File: src/rtl/alu_sequencer_if.sv
// ---------------------------------------------------------------------------
// alu_sequencer_if
//   Groups the request/response handshake and the ALU-facing bus of the ALU
//   sequencer.
//
//   Handshake (valid/ready): a request is accepted on a rising clock edge
//   where start=1 and ready=1. With ready=0, start is ignored and nothing
//   is queued. done is a one-cycle pulse. z/hi/lo/div_zero/illegal_op
//   belong to the completed op and hold until the next accept.
//
//   Request side : start, op, a, b -> ready, done, z, hi, lo, div_zero,
//                  illegal_op
//   ALU side     : alu_a, alu_b, alu_select -> alu_z, alu_hi, alu_lo,
//                  alu_divide_by_zero
//
//   slave  : the sequencer
//   master : datapath control plus the ALU (testbench)
// ---------------------------------------------------------------------------
interface alu_sequencer_if #(
    parameter int OP_BITS = 4
);
    logic               start;
    logic [OP_BITS-1:0] op;
    logic [31:0]        a;
    logic [31:0]        b;
    logic               ready;
    logic               done;
    logic [31:0]        z;
    logic [31:0]        hi;
    logic [31:0]        lo;
    logic               div_zero;
    logic               illegal_op;
    logic [31:0]        alu_a;
    logic [31:0]        alu_b;
    logic [11:0]        alu_select;
    logic [31:0]        alu_z;
    logic [31:0]        alu_hi;
    logic [31:0]        alu_lo;
    logic               alu_divide_by_zero;

    modport slave (
        input  start, op, a, b, alu_z, alu_hi, alu_lo, alu_divide_by_zero,
        output ready, done, z, hi, lo, div_zero, illegal_op,
               alu_a, alu_b, alu_select
    );

    modport master (
        output start, op, a, b, alu_z, alu_hi, alu_lo, alu_divide_by_zero,
        input  ready, done, z, hi, lo, div_zero, illegal_op,
               alu_a, alu_b, alu_select
    );
endinterface

File: src/rtl/alu_sequencer.sv
// ---------------------------------------------------------------------------
// alu_sequencer
//   Control stage directly upstream of the ALU. It accepts an encoded op and
//   its operands and drives the ALU one-hot select for the op's latency:
//   one cycle for combinational ops and DIV_CYCLES cycles for divide. It
//   then captures z/hi/lo and reports completion and exceptions.
//
//   Ports:
//     clk     : rising-edge clock
//     clr     : synchronous active-high reset; it wins over start
//     bus     : alu_sequencer_if.slave (request handshake + ALU bus)
//     state_o : current FSM state (0 IDLE, 1 EXEC, 2 DIV_WAIT, 3 DONE)
//
//   Parameters:
//     DIV_CYCLES : cycles select[9] is held before the divide result is
//                  captured. Must be >= 2.
//     OP_BITS    : width of the encoded op
// ---------------------------------------------------------------------------
module alu_sequencer #(
    parameter int DIV_CYCLES = 33,
    parameter int OP_BITS    = 4
) (
    input  logic             clk,
    input  logic             clr,
    alu_sequencer_if.slave   bus,
    output logic [1:0]       state_o
);
    localparam int CW = $clog2(DIV_CYCLES + 1);

    typedef enum logic [1:0] {
        S_IDLE     = 2'd0,
        S_EXEC     = 2'd1,
        S_DIV_WAIT = 2'd2,
        S_DONE     = 2'd3
    } state_t;

    state_t             state_q, state_d;
    logic [CW-1:0]      cnt_q, cnt_d;
    logic [OP_BITS-1:0] op_q, op_d;
    logic [31:0]        alu_a_q, alu_a_d;
    logic [31:0]        alu_b_q, alu_b_d;
    logic [31:0]        z_q, z_d;
    logic [31:0]        hi_q, hi_d;
    logic [31:0]        lo_q, lo_d;
    logic               div_zero_q, div_zero_d;
    logic               illegal_q, illegal_d;

    logic ready;
    logic op_illegal;
    logic op_is_div;
    logic sel_active;

    assign ready      = (state_q == S_IDLE) || (state_q == S_DONE);
    assign op_illegal = (32'(bus.op) > 32'd11);
    assign op_is_div  = (32'(bus.op) == 32'd9);
    // Select is 0 in IDLE and DONE. This gives every divide a fresh rising
    // edge on select[9], even when two divides run back to back.
    assign sel_active = (state_q == S_EXEC) || (state_q == S_DIV_WAIT);

    always_ff @(posedge clk) begin
        if (clr) begin
            state_q    <= S_IDLE;
            cnt_q      <= '0;
            op_q       <= '0;
            alu_a_q    <= '0;
            alu_b_q    <= '0;
            z_q        <= '0;
            hi_q       <= '0;
            lo_q       <= '0;
            div_zero_q <= 1'b0;
            illegal_q  <= 1'b0;
        end else begin
            state_q    <= state_d;
            cnt_q      <= cnt_d;
            op_q       <= op_d;
            alu_a_q    <= alu_a_d;
            alu_b_q    <= alu_b_d;
            z_q        <= z_d;
            hi_q       <= hi_d;
            lo_q       <= lo_d;
            div_zero_q <= div_zero_d;
            illegal_q  <= illegal_d;
        end
    end

    always_comb begin
        state_d    = state_q;
        cnt_d      = cnt_q;
        op_d       = op_q;
        alu_a_d    = alu_a_q;
        alu_b_d    = alu_b_q;
        z_d        = z_q;
        hi_d       = hi_q;
        lo_d       = lo_q;
        div_zero_d = div_zero_q;
        illegal_d  = illegal_q;

        case (state_q)
            S_IDLE, S_DONE: begin
                if (bus.start) begin
                    op_d       = bus.op;
                    alu_a_d    = bus.a;
                    alu_b_d    = bus.b;
                    div_zero_d = 1'b0;
                    illegal_d  = 1'b0;
                    cnt_d      = '0;
                    if (op_illegal) begin
                        // The ALU is never selected. Results are forced to 0.
                        state_d   = S_DONE;
                        illegal_d = 1'b1;
                        z_d       = '0;
                        hi_d      = '0;
                        lo_d      = '0;
                    end else if (op_is_div && (bus.b == 32'd0)) begin
                        state_d    = S_DONE;
                        div_zero_d = 1'b1;
                        z_d        = '0;
                        hi_d       = '0;
                        lo_d       = '0;
                    end else if (op_is_div) begin
                        state_d = S_DIV_WAIT;
                        cnt_d   = CW'(1);
                    end else begin
                        state_d = S_EXEC;
                    end
                end else begin
                    state_d = S_IDLE;
                end
            end
            S_EXEC: begin
                z_d     = bus.alu_z;
                hi_d    = bus.alu_hi;
                lo_d    = bus.alu_lo;
                state_d = S_DONE;
            end
            S_DIV_WAIT: begin
                // cnt_q equals the number of cycles select[9] has been high,
                // counting the current cycle.
                if (cnt_q == CW'(DIV_CYCLES)) begin
                    z_d        = bus.alu_z;
                    hi_d       = bus.alu_hi;
                    lo_d       = bus.alu_lo;
                    div_zero_d = bus.alu_divide_by_zero;
                    cnt_d      = '0;
                    state_d    = S_DONE;
                end else begin
                    cnt_d = cnt_q + CW'(1);
                end
            end
            default: state_d = S_IDLE;
        endcase
    end

    always_comb begin
        bus.alu_select = '0;
        for (int i = 0; i < 12; i++) begin
            bus.alu_select[i] = sel_active && (32'(op_q) == i);
        end
    end

    assign bus.ready      = ready;
    assign bus.done       = (state_q == S_DONE);
    assign bus.alu_a      = alu_a_q;
    assign bus.alu_b      = alu_b_q;
    assign bus.z          = z_q;
    assign bus.hi         = hi_q;
    assign bus.lo         = lo_q;
    assign bus.div_zero   = div_zero_q;
    assign bus.illegal_op = illegal_q;
    assign state_o        = state_q;
endmodule

File: src/flat_wrapper.sv
// flat-port wrapper written by rule: the top's interface ports become plain ports
module alu_sequencer_flat 
#(
    parameter int DIV_CYCLES = 33,
    parameter int OP_BITS    = 4
)
  (clk, clr, state_o, bus_start, bus_op, bus_a, bus_b, bus_alu_z, bus_alu_hi, bus_alu_lo, bus_alu_divide_by_zero, bus_ready, bus_done, bus_z, bus_hi, bus_lo, bus_div_zero, bus_illegal_op, bus_alu_a, bus_alu_b, bus_alu_select);
  alu_sequencer_if #(.OP_BITS(OP_BITS)) bus_i ();
  input  logic clk;
  input  logic clr;
  output logic [1:0] state_o;
  input wire logic [$bits(bus_i.start)-1:0] bus_start;
  input wire logic [$bits(bus_i.op)-1:0] bus_op;
  input wire logic [$bits(bus_i.a)-1:0] bus_a;
  input wire logic [$bits(bus_i.b)-1:0] bus_b;
  input wire logic [$bits(bus_i.alu_z)-1:0] bus_alu_z;
  input wire logic [$bits(bus_i.alu_hi)-1:0] bus_alu_hi;
  input wire logic [$bits(bus_i.alu_lo)-1:0] bus_alu_lo;
  input wire logic [$bits(bus_i.alu_divide_by_zero)-1:0] bus_alu_divide_by_zero;
  output wire logic [$bits(bus_i.ready)-1:0] bus_ready;
  output wire logic [$bits(bus_i.done)-1:0] bus_done;
  output wire logic [$bits(bus_i.z)-1:0] bus_z;
  output wire logic [$bits(bus_i.hi)-1:0] bus_hi;
  output wire logic [$bits(bus_i.lo)-1:0] bus_lo;
  output wire logic [$bits(bus_i.div_zero)-1:0] bus_div_zero;
  output wire logic [$bits(bus_i.illegal_op)-1:0] bus_illegal_op;
  output wire logic [$bits(bus_i.alu_a)-1:0] bus_alu_a;
  output wire logic [$bits(bus_i.alu_b)-1:0] bus_alu_b;
  output wire logic [$bits(bus_i.alu_select)-1:0] bus_alu_select;
  assign bus_i.start = bus_start;
  assign bus_i.op = bus_op;
  assign bus_i.a = bus_a;
  assign bus_i.b = bus_b;
  assign bus_i.alu_z = bus_alu_z;
  assign bus_i.alu_hi = bus_alu_hi;
  assign bus_i.alu_lo = bus_alu_lo;
  assign bus_i.alu_divide_by_zero = bus_alu_divide_by_zero;
  assign bus_ready = bus_i.ready;
  assign bus_done = bus_i.done;
  assign bus_z = bus_i.z;
  assign bus_hi = bus_i.hi;
  assign bus_lo = bus_i.lo;
  assign bus_div_zero = bus_i.div_zero;
  assign bus_illegal_op = bus_i.illegal_op;
  assign bus_alu_a = bus_i.alu_a;
  assign bus_alu_b = bus_i.alu_b;
  assign bus_alu_select = bus_i.alu_select;
  alu_sequencer #(.DIV_CYCLES(DIV_CYCLES), .OP_BITS(OP_BITS)) u_core (.clk(clk), .clr(clr), .bus(bus_i), .state_o(state_o));
endmodule
File: config.mk
export PLATFORM = ihp-sg13g2
export DESIGN_NAME = alu_sequencer_flat
export DESIGN_NICKNAME = d
export VERILOG_FILES = /design/src/rtl/alu_sequencer_if.sv /design/src/rtl/alu_sequencer.sv /design/src/flat_wrapper.sv
export SDC_FILE = /design/constraint.sdc
export NUM_CORES = 1
export LEC_CHECK = 0
export BUFFER_PORTS_ARGS = -buffer_cell sg13g2_buf_1
export CORE_ASPECT_RATIO = 1.1
export CORE_MARGIN = 24
export CORE_UTILIZATION = 35
export DETAILED_ROUTE_END_ITERATION = 12
export PLACE_DENSITY_LB_ADDON = 0.15
export SYNTH_ARGS = -nofsm -noshare
export SYNTH_HDL_FRONTEND = slang
export SYNTH_SLANG_ARGS = --single-unit
File: constraint.sdc
create_clock -name clk -period 3.9 [get_ports clk]
set_input_delay 0.78 -clock clk [delete_from_list [all_inputs] [get_ports clk]]
set_output_delay 0.78 -clock clk [all_outputs]
set_load 0.01 [all_outputs]
==> results.sh, run 1 <==
export IMPL_place_congestion=0.595
export IMPL_vdd_drop_max_uv=3090
export IMPL_drive_above_1_share=0.0429
export IMPL_n_fill_cell=2387
export IMPL_drc=0
export IMPL_clk_path_buf_depth=3
export IMPL_synth_most_common_cell="nand2_1"
export IMPL_placedInstanceArea_mm2=0.0178
export IMPL_grt_pass1_vias=7481
export IMPL_hp_start="u_core.bus.hi[24]"
export IMPL_crit_fanout=8
export IMPL_core_area_mm2=0.0399
export IMPL_syn_to_final_growth_pct=36.3
export IMPL_maxCapViolations=0
export IMPL_cts_root_buf="buf_8"
export IMPL_initial_core_util=0.357
export IMPL_crit_path_end_kind="register"
export IMPL_clock_sinks=174
export IMPL_design_area_mm2=0.0194
export IMPL_status="complete, but fails checks"
export IMPL_max_freq_ghz=0.387
export IMPL_p_leak_uw=1.37
export IMPL_grt_pass1_wl_mm=54.5
export IMPL_fp_dieH_um=260
export IMPL_fin_crit_sh=0.663
export IMPL_antenna_found_initial=0
export IMPL_pin_count=346
export IMPL_hold_slack_ns=0.292
export IMPL_r2r_start="u_core.state_o[1]"
export IMPL_synth_distinct_cells=30
export IMPL_synth_top_area_cell="dfrbpq_1"
export IMPL_htree_levels=5
export IMPL_antenna_left=0
export IMPL_worstSetupStartpoint="bus_b[15]"
export IMPL_yosysWarningCount=1
export IMPL_worstReg2RegEnd="u_core.bus.z[9]"
export IMPL_failed_checks="max-fanout violations"
export IMPL_die_area_mm2=0.0624
export IMPL_fp_dieW_um=240
export IMPL_cts_setup_buffers=0
export IMPL_rsz0062_at_grt="false"
export IMPL_hold_path_endpoint="u_core.bus.hi[24]"
export IMPL_hpwl_mm=30.9
export IMPL_tritoncts="done"
export IMPL_overflow=0
export IMPL_drv_fanout=1
export IMPL_yosys_top_cells_count="nand2_1, dfrbpq_1, o21ai_1, nand2b_1, a21oi_1"
export IMPL_routed_wl_mm=37.0
export IMPL_period_needed_ns=2.58
export IMPL_synth_area_mm2=0.0142
export IMPL_fin_setup_tns_ns=0
export IMPL_ys_flop_type="dfrbpq_1"
export IMPL_syn_area_per_cell_um2=17.4
export IMPL_criticalPathCategory="input port to register"
export IMPL_clk_latency_ns=0.37
export IMPL_synthesis_instances=820
export IMPL_antennaDiodeCount=0
export IMPL_r2r_cells=9
export IMPL_timing_final_ws_setup_ns=1.32
export IMPL_dr_first_iter_drc_count=320
export IMPL_post_place_ws_ns=0.812
export IMPL_skew_ns=0.00556
export IMPL_slew_violations=0
export IMPL_worstMarginPinSlew_ns=0.830
export IMPL_hold_path_class="register to register"
export IMPL_r2r_slack_ns=1.83
export IMPL_clk_pin_slew_ns=0.02
export IMPL_postCtsHoldBufs=0
export IMPL_cts_buffers=49
export IMPL_multi_input_area_mm2=0.00489
export IMPL_hold_viol=0
export IMPL_startpoint_type="input port"
export IMPL_ys_seq_area_frac=0.598
export IMPL_synth_top_area_frac=0.598
export IMPL_layout_nets=1578
export IMPL_synth_area_leaders="dfrbpq_1, nand2_1, o21ai_1, nand2b_1, a21oi_1"
export IMPL_power_density_mw_per_mm2=250
export IMPL_vias_per_cell=4.90
export IMPL_io_buffers=345
export IMPL_routedWlPerCell_um=26.0
export IMPL_num_tap_cells=0
export IMPL_vias=6967
export IMPL_max_slew_margin=0.669
export IMPL_grt_usage=0.0774
export IMPL_synth_seq_cells=174
export IMPL_cp_data_required_time_ns=4.14
export IMPL_setup_viol=0
export IMPL_grt_max_degree=17
export IMPL_ctsResizeCount=0
export IMPL_seq_area_mm2=0.00852
export IMPL_cp_arrival_ns=2.83
export IMPL_hold_path_depth=2
export IMPL_dr_pass1_iters=4
export IMPL_rows=55
[layout make-up]
type | count | share of cell area
Clock buffer | 49 | 0.0774
Multi-Input combinational cell | 577 | 0.252
Timing Repair Buffer | 428 | 0.161
Inverter | 6 | 0.00177
Clock inverter | 14 | 0.00392
Tie cell | 174 | 0.0650
Sequential cell | 174 | 0.439
[where the power goes]
group	internal, µW	switching [µW]
Sequential	2580	44.4
Clock	1230	587
Combinational	154	252
Total	3960	884
[registers in the layout, indices dropped and copies added (netlist names)]
register               count
u_core.state_o             2
u_core.bus.hi             32
u_core.bus.z              32
u_core.bus.alu_b          32
u_core.cnt_q               6
u_core.op_q                4
u_core.bus.alu_a          32
u_core.bus.illegal_op      1
u_core.bus.div_zero        1
u_core.bus.lo             32
[worst max path at each step]
stage,end,slack [ns],cells past startpoint
5_1_grt,u_core.bus.hi[26],1.10,8
3_5_place_dp,u_core.bus.hi[17],0.81,8
6_report,u_core.bus.hi[17],1.32,8
4_1_cts,u_core.bus.hi[17],1.22,8
3_3_place_gp,u_core.bus.hi[22],0.83,8
2_1_floorplan,u_core.bus.z[10],2.01,8
[worst max-delay path, stage by stage]
cell and delay (ns):
buf_1 0.06, nor4_1 0.24, nand4_1 0.31, or2_2 0.22, a221oi_1 0.67, buf_2 0.30, buf_2 0.16, o21ai_1 0.09
[cells in the final DEF, fill, tap and decap left out]
cell / n
a21oi_1: 75
buf_2: 6
nor3_1: 8
a21o_1: 1
buf_1: 421
and2_1: 2
a22oi_1: 2
a221oi_1: 1
nor4_2: 1
nand2_2: 1
nor2b_1: 3
nand3_1: 5
nand3b_1: 2
tiehi: 174
o21ai_1: 101
buf_8: 34
nor4_1: 10
dfrbpq_1: 174
inv_1: 19
nor2b_2: 1
xor2_1: 3
or2_2: 1
buf_16: 16
and3_1: 6
nand2b_1: 100
nor2_1: 9
xnor2_1: 1
nand4_1: 4
nand2_1: 240
inv_2: 1
[cells by family after synthesis]
kind of cell	Yosys count	share of synthesized area
and+or+nand+nor	393	0.224
AOI/OAI and AO/OA	180	0.115
DFF	174	0.598
buffers and inverters	68	0.0579
xor gates and xnor gates	4	0.00407
other	1	0.000509
[routing by layer]
layer / up-vias / wire length, µm / part of all wire / GRT usage
Metal2: 3083 / 18800 / 0.51 / 0.182
Metal3: 42 / 17500 / 0.47 / 0.132
Metal4: 0 / 746 / 0.020 / 0
Metal1: 3842 / - / - / -
Metal5: - / 0 / 0 / 0
[through the flow]
step	instances	total power, µW	utilization
finish	1422	4850	0.487
global route	1422	5040	0.487
CTS	1422	4890	0.487
detailed placement	1359	3060	0.447
global placement	1359	3060	0.447
floorplan	993	2900	-
Power figures use the tool's default switching activity.
==> inputs of run 2 (changes only) <==
clock period = 2.1 ns   (was 3.9 ns; I/O delays follow)
==> run 2 against run 1 <==
Non-clock buffer count increased by 10; design area rose by 0.73%; total power rose by 86%; flip-flop and latch count stayed put; the flow still finishes with violations (max-fanout violations).
==> results.sh, run 2 (synthesized netlist as in run 1, its figures left out) <==
export IMPL_routedWlPerCell_um=26.2
export IMPL_htree_levels=5
export IMPL_antenna_left=0
export IMPL_overflow=0
export IMPL_vdd_drop_max_uv=10300
export IMPL_grt_usage=0.0790
export IMPL_cpPeakStageDelay_ns=0.25
export IMPL_dr_wl_metal4_um=212
export IMPL_core_area_mm2=0.0399
export IMPL_cts_buffers=49
export IMPL_r2r_slack_ns=0.51
export IMPL_n_fill_cell=2452
export IMPL_timing_final_ws_setup_ns=0.301
export IMPL_seq_area_mm2=0.00852
export IMPL_worstReg2RegEnd="u_core.bus.lo[31]"
export IMPL_status="complete, but fails checks"
export IMPL_wl_metal3_mm=17.4
export IMPL_path_cells="nand2b_1, nand2_2, inv_2, nor3_2, and3_1, buf_1"
export IMPL_maxCapViolations=0
export IMPL_cp_arrival_ns=1.38
export IMPL_die_area_mm2=0.0624
export IMPL_setup_viol=0
export IMPL_dr_first_iter_drc_count=308
export IMPL_crit_path_top_delay_cell="dfrbpq_1"
export IMPL_slew_violations=0
export IMPL_startpoint_type="register"
export IMPL_fp_dieW_um=240
export IMPL_cp_endpoint="bus_alu_select[0]"
export IMPL_antennaDiodeCount=0
export IMPL_fin_setup_tns_ns=0
export IMPL_layout_nets=1588
export IMPL_fp_dieH_um=260
export IMPL_r2r_cells=8
export IMPL_clk_pin_slew_ns=0.03
export IMPL_drv_fanout=1
export IMPL_mostFrequentLayoutCells="buf_1, nand2_1, dfrbpq_1, tiehi, o21ai_1"
export IMPL_rows=55
export IMPL_io_buffers=345
export IMPL_clk_latency_ns=0.37
export IMPL_worstMarginPinSlew_ns=0.299
export IMPL_layout_commonest_cell="buf_1"
export IMPL_grt_pass1_wl_mm=55.5
export IMPL_wl_metal2_mm=19.8
export IMPL_max_freq_ghz=0.556
export IMPL_vias_per_cell=4.91
export IMPL_dr_pass1_iters=4
export IMPL_tritoncts="done"
export IMPL_worstSetupStartpoint="u_core.state_o[0]"
export IMPL_drive_above_1_share=0.0496
export IMPL_p_leak_uw=1.35
export IMPL_vias=7028
export IMPL_cts_root_buf="buf_8"
export IMPL_clk_path_buf_depth=3
export IMPL_syn_to_final_growth_pct=37.3
export IMPL_fin_crit_sh=0.857
export IMPL_hold_viol=0
export IMPL_power_density_mw_per_mm2=462
export IMPL_post_place_ws_ns=0.0405
export IMPL_drc=0
export IMPL_failed_checks="max-fanout violations"
export IMPL_hold_path_class="input port to register"
export IMPL_routed_wl_mm=37.5
export IMPL_grt_max_degree=17
export IMPL_criticalPathCategory="register to output port"
export IMPL_rsz0062_at_grt="false"
export IMPL_top_layer="Metal4"
export IMPL_r2r_start="u_core.state_o[1]"
export IMPL_crit_fanout=8
export IMPL_postCtsHoldBufs=0
export IMPL_period_needed_ns=1.80
export IMPL_initial_core_util=0.357
export IMPL_clock_sinks=174
export IMPL_antenna_found_initial=0
export IMPL_grt_pass1_vias=7599
export IMPL_max_slew_margin=0.881
export IMPL_num_tap_cells=0
export IMPL_crit_path_end_kind="output port"
export IMPL_skew_ns=0.00291
export IMPL_hpwl_mm=31.4
export IMPL_multi_input_area_mm2=0.00490
export IMPL_place_congestion=0.596
export IMPL_pin_count=346
export IMPL_cp_data_required_time_ns=1.68
[run 2: cell count changes in the layout (fill, tap and decap cells not counted), sizes merged]
cell | before | now
buf | 477 | 487
[run 2: worst min-delay path by stage]
stage	cells after the start	end	startpoint
after floorplan	2	u_core.bus.lo[31]	u_core.bus.lo[31]
after global placement	2	u_core.bus.alu_a[30]	u_core.bus.alu_a[30]
after detailed placement	2	u_core.bus.z[23]	u_core.bus.z[23]
after CTS	3	u_core.bus.lo[13]	bus_alu_lo[13]
after global routing	3	u_core.bus.z[15]	bus_alu_z[15]
final	3	u_core.bus.lo[13]	bus_alu_lo[13]
[run 2: report_power, final]
group          switching, µW  internal [µW]
clock network           1100           2280
logic                    476            301
registers               82.9           4800
[run 2: timing repair]
action | 4_1_cts | 5_1_grt
endpoints found under the setup margin | 0 | 2
gates resized for setup | 0 | 1
setup buffers | 0 | 0
[run 2: area by class of cell]
type                    instances  area share
inverters                       6     0.00176
tie cells                     174      0.0645
clock buffers                  49      0.0769
multi-input cells             577       0.250
repair buffers                438       0.167
clock inverters                14     0.00389
flip-flops and latches        174       0.436
[run 2: per-layer routing]
metal	up-vias	global-route usage
Metal2	3129	0.193
Metal1	3872	-
Metal4	0	0
Metal3	27	0.129
Metal5	-	0
[run 2: worst max-delay path: cells and delay by family, from the launching register on]
family / cells / cell delay (ns)
buf+inv: 2 / 0.19
flops: 1 / 0.25
simple gates: 4 / 0.57
[run 2: per-stage QoR]
step	instance area [µm²]	util	hold slack (ns)	total power, µW	instances
6_report	19600	0.490	0.204	9040	1432
5_1_grt	19600	0.490	0.164	9390	1432
4_1_cts	19600	0.490	0.176	9120	1432
3_5_place_dp	18000	0.450	0.288	5710	1369
3_3_place_gp	18000	0.450	0.284	5700	1369
2_1_floorplan	15500	-	0.302	5380	993
==> inputs of run 3 (changes only) <==
PLACE_DENSITY = 0.64   (was not set)
PLACE_DENSITY_LB_ADDON = not set   (was 0.15)
==> run 3 against run 2 <==
The run still ends with max-fanout violations unresolved; global-route usage is essentially flat; flip-flop and latch count is the same; register-to-register slack lost 0.06 ns; combinational power grew 1%; clock power is essentially flat; sequential share of layout area shrank 0.11 points; total power grew 0.14%; clock skew grew 0.0016 ns; core utilization grew 0.13 points; design area grew 0.26%; first-iteration DRC count grew 5.2%; die area is the same; critical path type unchanged.
==> results.sh, run 3 (synthesized netlist as in run 1, its figures left out) <==
export IMPL_place_congestion=0.584
export IMPL_dr_first_iter_drc_count=324
export IMPL_vias_per_cell=4.98
export IMPL_fp_dieW_um=240
export IMPL_setup_viol=0
export IMPL_r2r_slack_ns=0.45
export IMPL_clock_sinks=174
export IMPL_htree_levels=5
export IMPL_r2r_start="u_core.state_o[1]"
export IMPL_hold_viol=0
export IMPL_rsz0062_at_grt="false"
export IMPL_fp_dieH_um=260
export IMPL_hold_path_class="input port to register"
export IMPL_core_area_mm2=0.0399
export IMPL_rows=55
export IMPL_max_slew_margin=0.852
export IMPL_mostFrequentLayoutCells="buf_1, nand2_1, dfrbpq_1, tiehi, o21ai_1"
export IMPL_fin_setup_tns_ns=0
export IMPL_max_freq_ghz=0.522
export IMPL_clk_latency_ns=0.37
export IMPL_status="complete, but fails checks"
export IMPL_pin_count=346
export IMPL_initial_core_util=0.357
export IMPL_cp_endpoint="bus_alu_select[9]"
export IMPL_vias=7168
export IMPL_grt_max_degree=17
export IMPL_r2r_cells=8
export IMPL_antenna_left=0
export IMPL_fin_crit_sh=0.912
export IMPL_cp_arrival_ns=1.50
export IMPL_antennaDiodeCount=0
export IMPL_layout_nets=1595
export IMPL_cp_data_required_time_ns=1.68
export IMPL_dr_pass1_iters=5
export IMPL_startpoint_type="register"
export IMPL_placedInstanceArea_mm2=0.0180
export IMPL_vdd_drop_max_uv=7080
export IMPL_worstMarginPinSlew_ns=0.371
export IMPL_num_tap_cells=0
export IMPL_clk_path_buf_depth=3
export IMPL_stdcell_count=1439
export IMPL_utilization=0.492
export IMPL_tritoncts="done"
export IMPL_design_area_mm2=0.0196
export IMPL_grt_usage=0.0791
export IMPL_failed_checks="max-fanout violations"
export IMPL_crit_path_end_kind="output port"
export IMPL_drive_above_1_share=0.0514
export IMPL_grt_pass1_wl_mm=55.8
export IMPL_criticalPathCategory="register to output port"
export IMPL_antenna_found_initial=0
export IMPL_io_buffers=345
export IMPL_p_leak_uw=1.35
export IMPL_power_density_mw_per_mm2=461
export IMPL_overflow=0
export IMPL_crit_fanout=8
export IMPL_grt_pass1_vias=7684
export IMPL_routed_wl_mm=37.9
export IMPL_worstSetupStartpoint="u_core.state_o[0]"
export IMPL_hpwl_mm=31.7
export IMPL_postCtsHoldBufs=0
export IMPL_drc=0
export IMPL_skew_ns=0.00448
export IMPL_clk_pin_slew_ns=0.03
export IMPL_period_needed_ns=1.92
export IMPL_n_fill_cell=2445
export IMPL_cts_buffers=49
export IMPL_drv_fanout=1
export IMPL_cts_root_buf="buf_8"
export IMPL_maxCapViolations=0
export IMPL_layout_commonest_cell="buf_1"
export IMPL_cts_setup_buffers=0
export IMPL_dp_cells=1376
export IMPL_die_area_mm2=0.0624
export IMPL_routedWlPerCell_um=26.4
export IMPL_worstReg2RegEnd="u_core.bus.lo[29]"
export IMPL_slew_violations=0
export IMPL_ctsResizeCount=0
export IMPL_syn_to_final_growth_pct=37.7
[run 3: cell types whose count changed in the layout (fill, tap and decap cells not counted)]
cell,previous run,this run
buf_2,10,14
nor3_2,1,0
buf_1,422,425
nor3_1,7,8
[run 3: metrics by stage]
step / worst slack, ns / total power [µW] / hold WS, ns
floorplan: 0.567 / 5380 / 0.302
global placement: 0.00887 / 5700 / 0.284
detailed placement: -0.0243 / 5710 / 0.288
CTS: 0.178 / 9130 / 0.165
global route: 0.0569 / 9390 / 0.168
finish: 0.185 / 9050 / 0.203
[run 3: final cells by class]
type,count,area (µm²),share of cell area
flip-flops and latches,174,8520,0.434
tie cells,174,1260,0.0644
multi-input cells,577,4890,0.249
repair buffers,445,3330,0.170
inverters,6,34.5,0.00176
clock inverters,14,76.2,0.00388
clock buffers,49,1500,0.0767
[run 3: worst min path at each step]
stage / to / start / slack, ns / cells past startpoint
finish: u_core.bus.z[29] / bus_alu_z[29] / 0.20 / 3
CTS: u_core.bus.hi[8] / bus_alu_hi[8] / 0.17 / 3
floorplan: u_core.bus.lo[31] / u_core.bus.lo[31] / 0.30 / 2
global route: u_core.bus.lo[24] / bus_alu_lo[24] / 0.17 / 3
detailed placement: u_core.bus.alu_a[30] / u_core.bus.alu_a[30] / 0.29 / 2
global placement: u_core.bus.alu_a[29] / u_core.bus.alu_a[29] / 0.28 / 2
[run 3: layer usage]
metal,wire length [µm],track usage,part of all wire,up-vias
Metal3,17000,0.127,0.45,115
Metal2,19800,0.192,0.52,3183
Metal4,1130,0.00343,0.030,0
Metal5,0,0,0,-
Metal1,-,-,-,3870
[run 3: power by group]
| group | internal (µW) | switching (µW) | total [µW] |
|---|---|---|---|
| sequential | 4800 | 83.2 | 4880 |
| combinational | 305 | 483 | 787 |
| clock | 2280 | 1100 | 3380 |
[run 3: critical path, cell delays in order (launching register included)]
cell      delay (ns)
dfrbpq_1        0.25
nand2b_1        0.19
nand2_2         0.11
inv_2           0.11
nor3_1          0.20
and3_1          0.17
buf_1           0.10
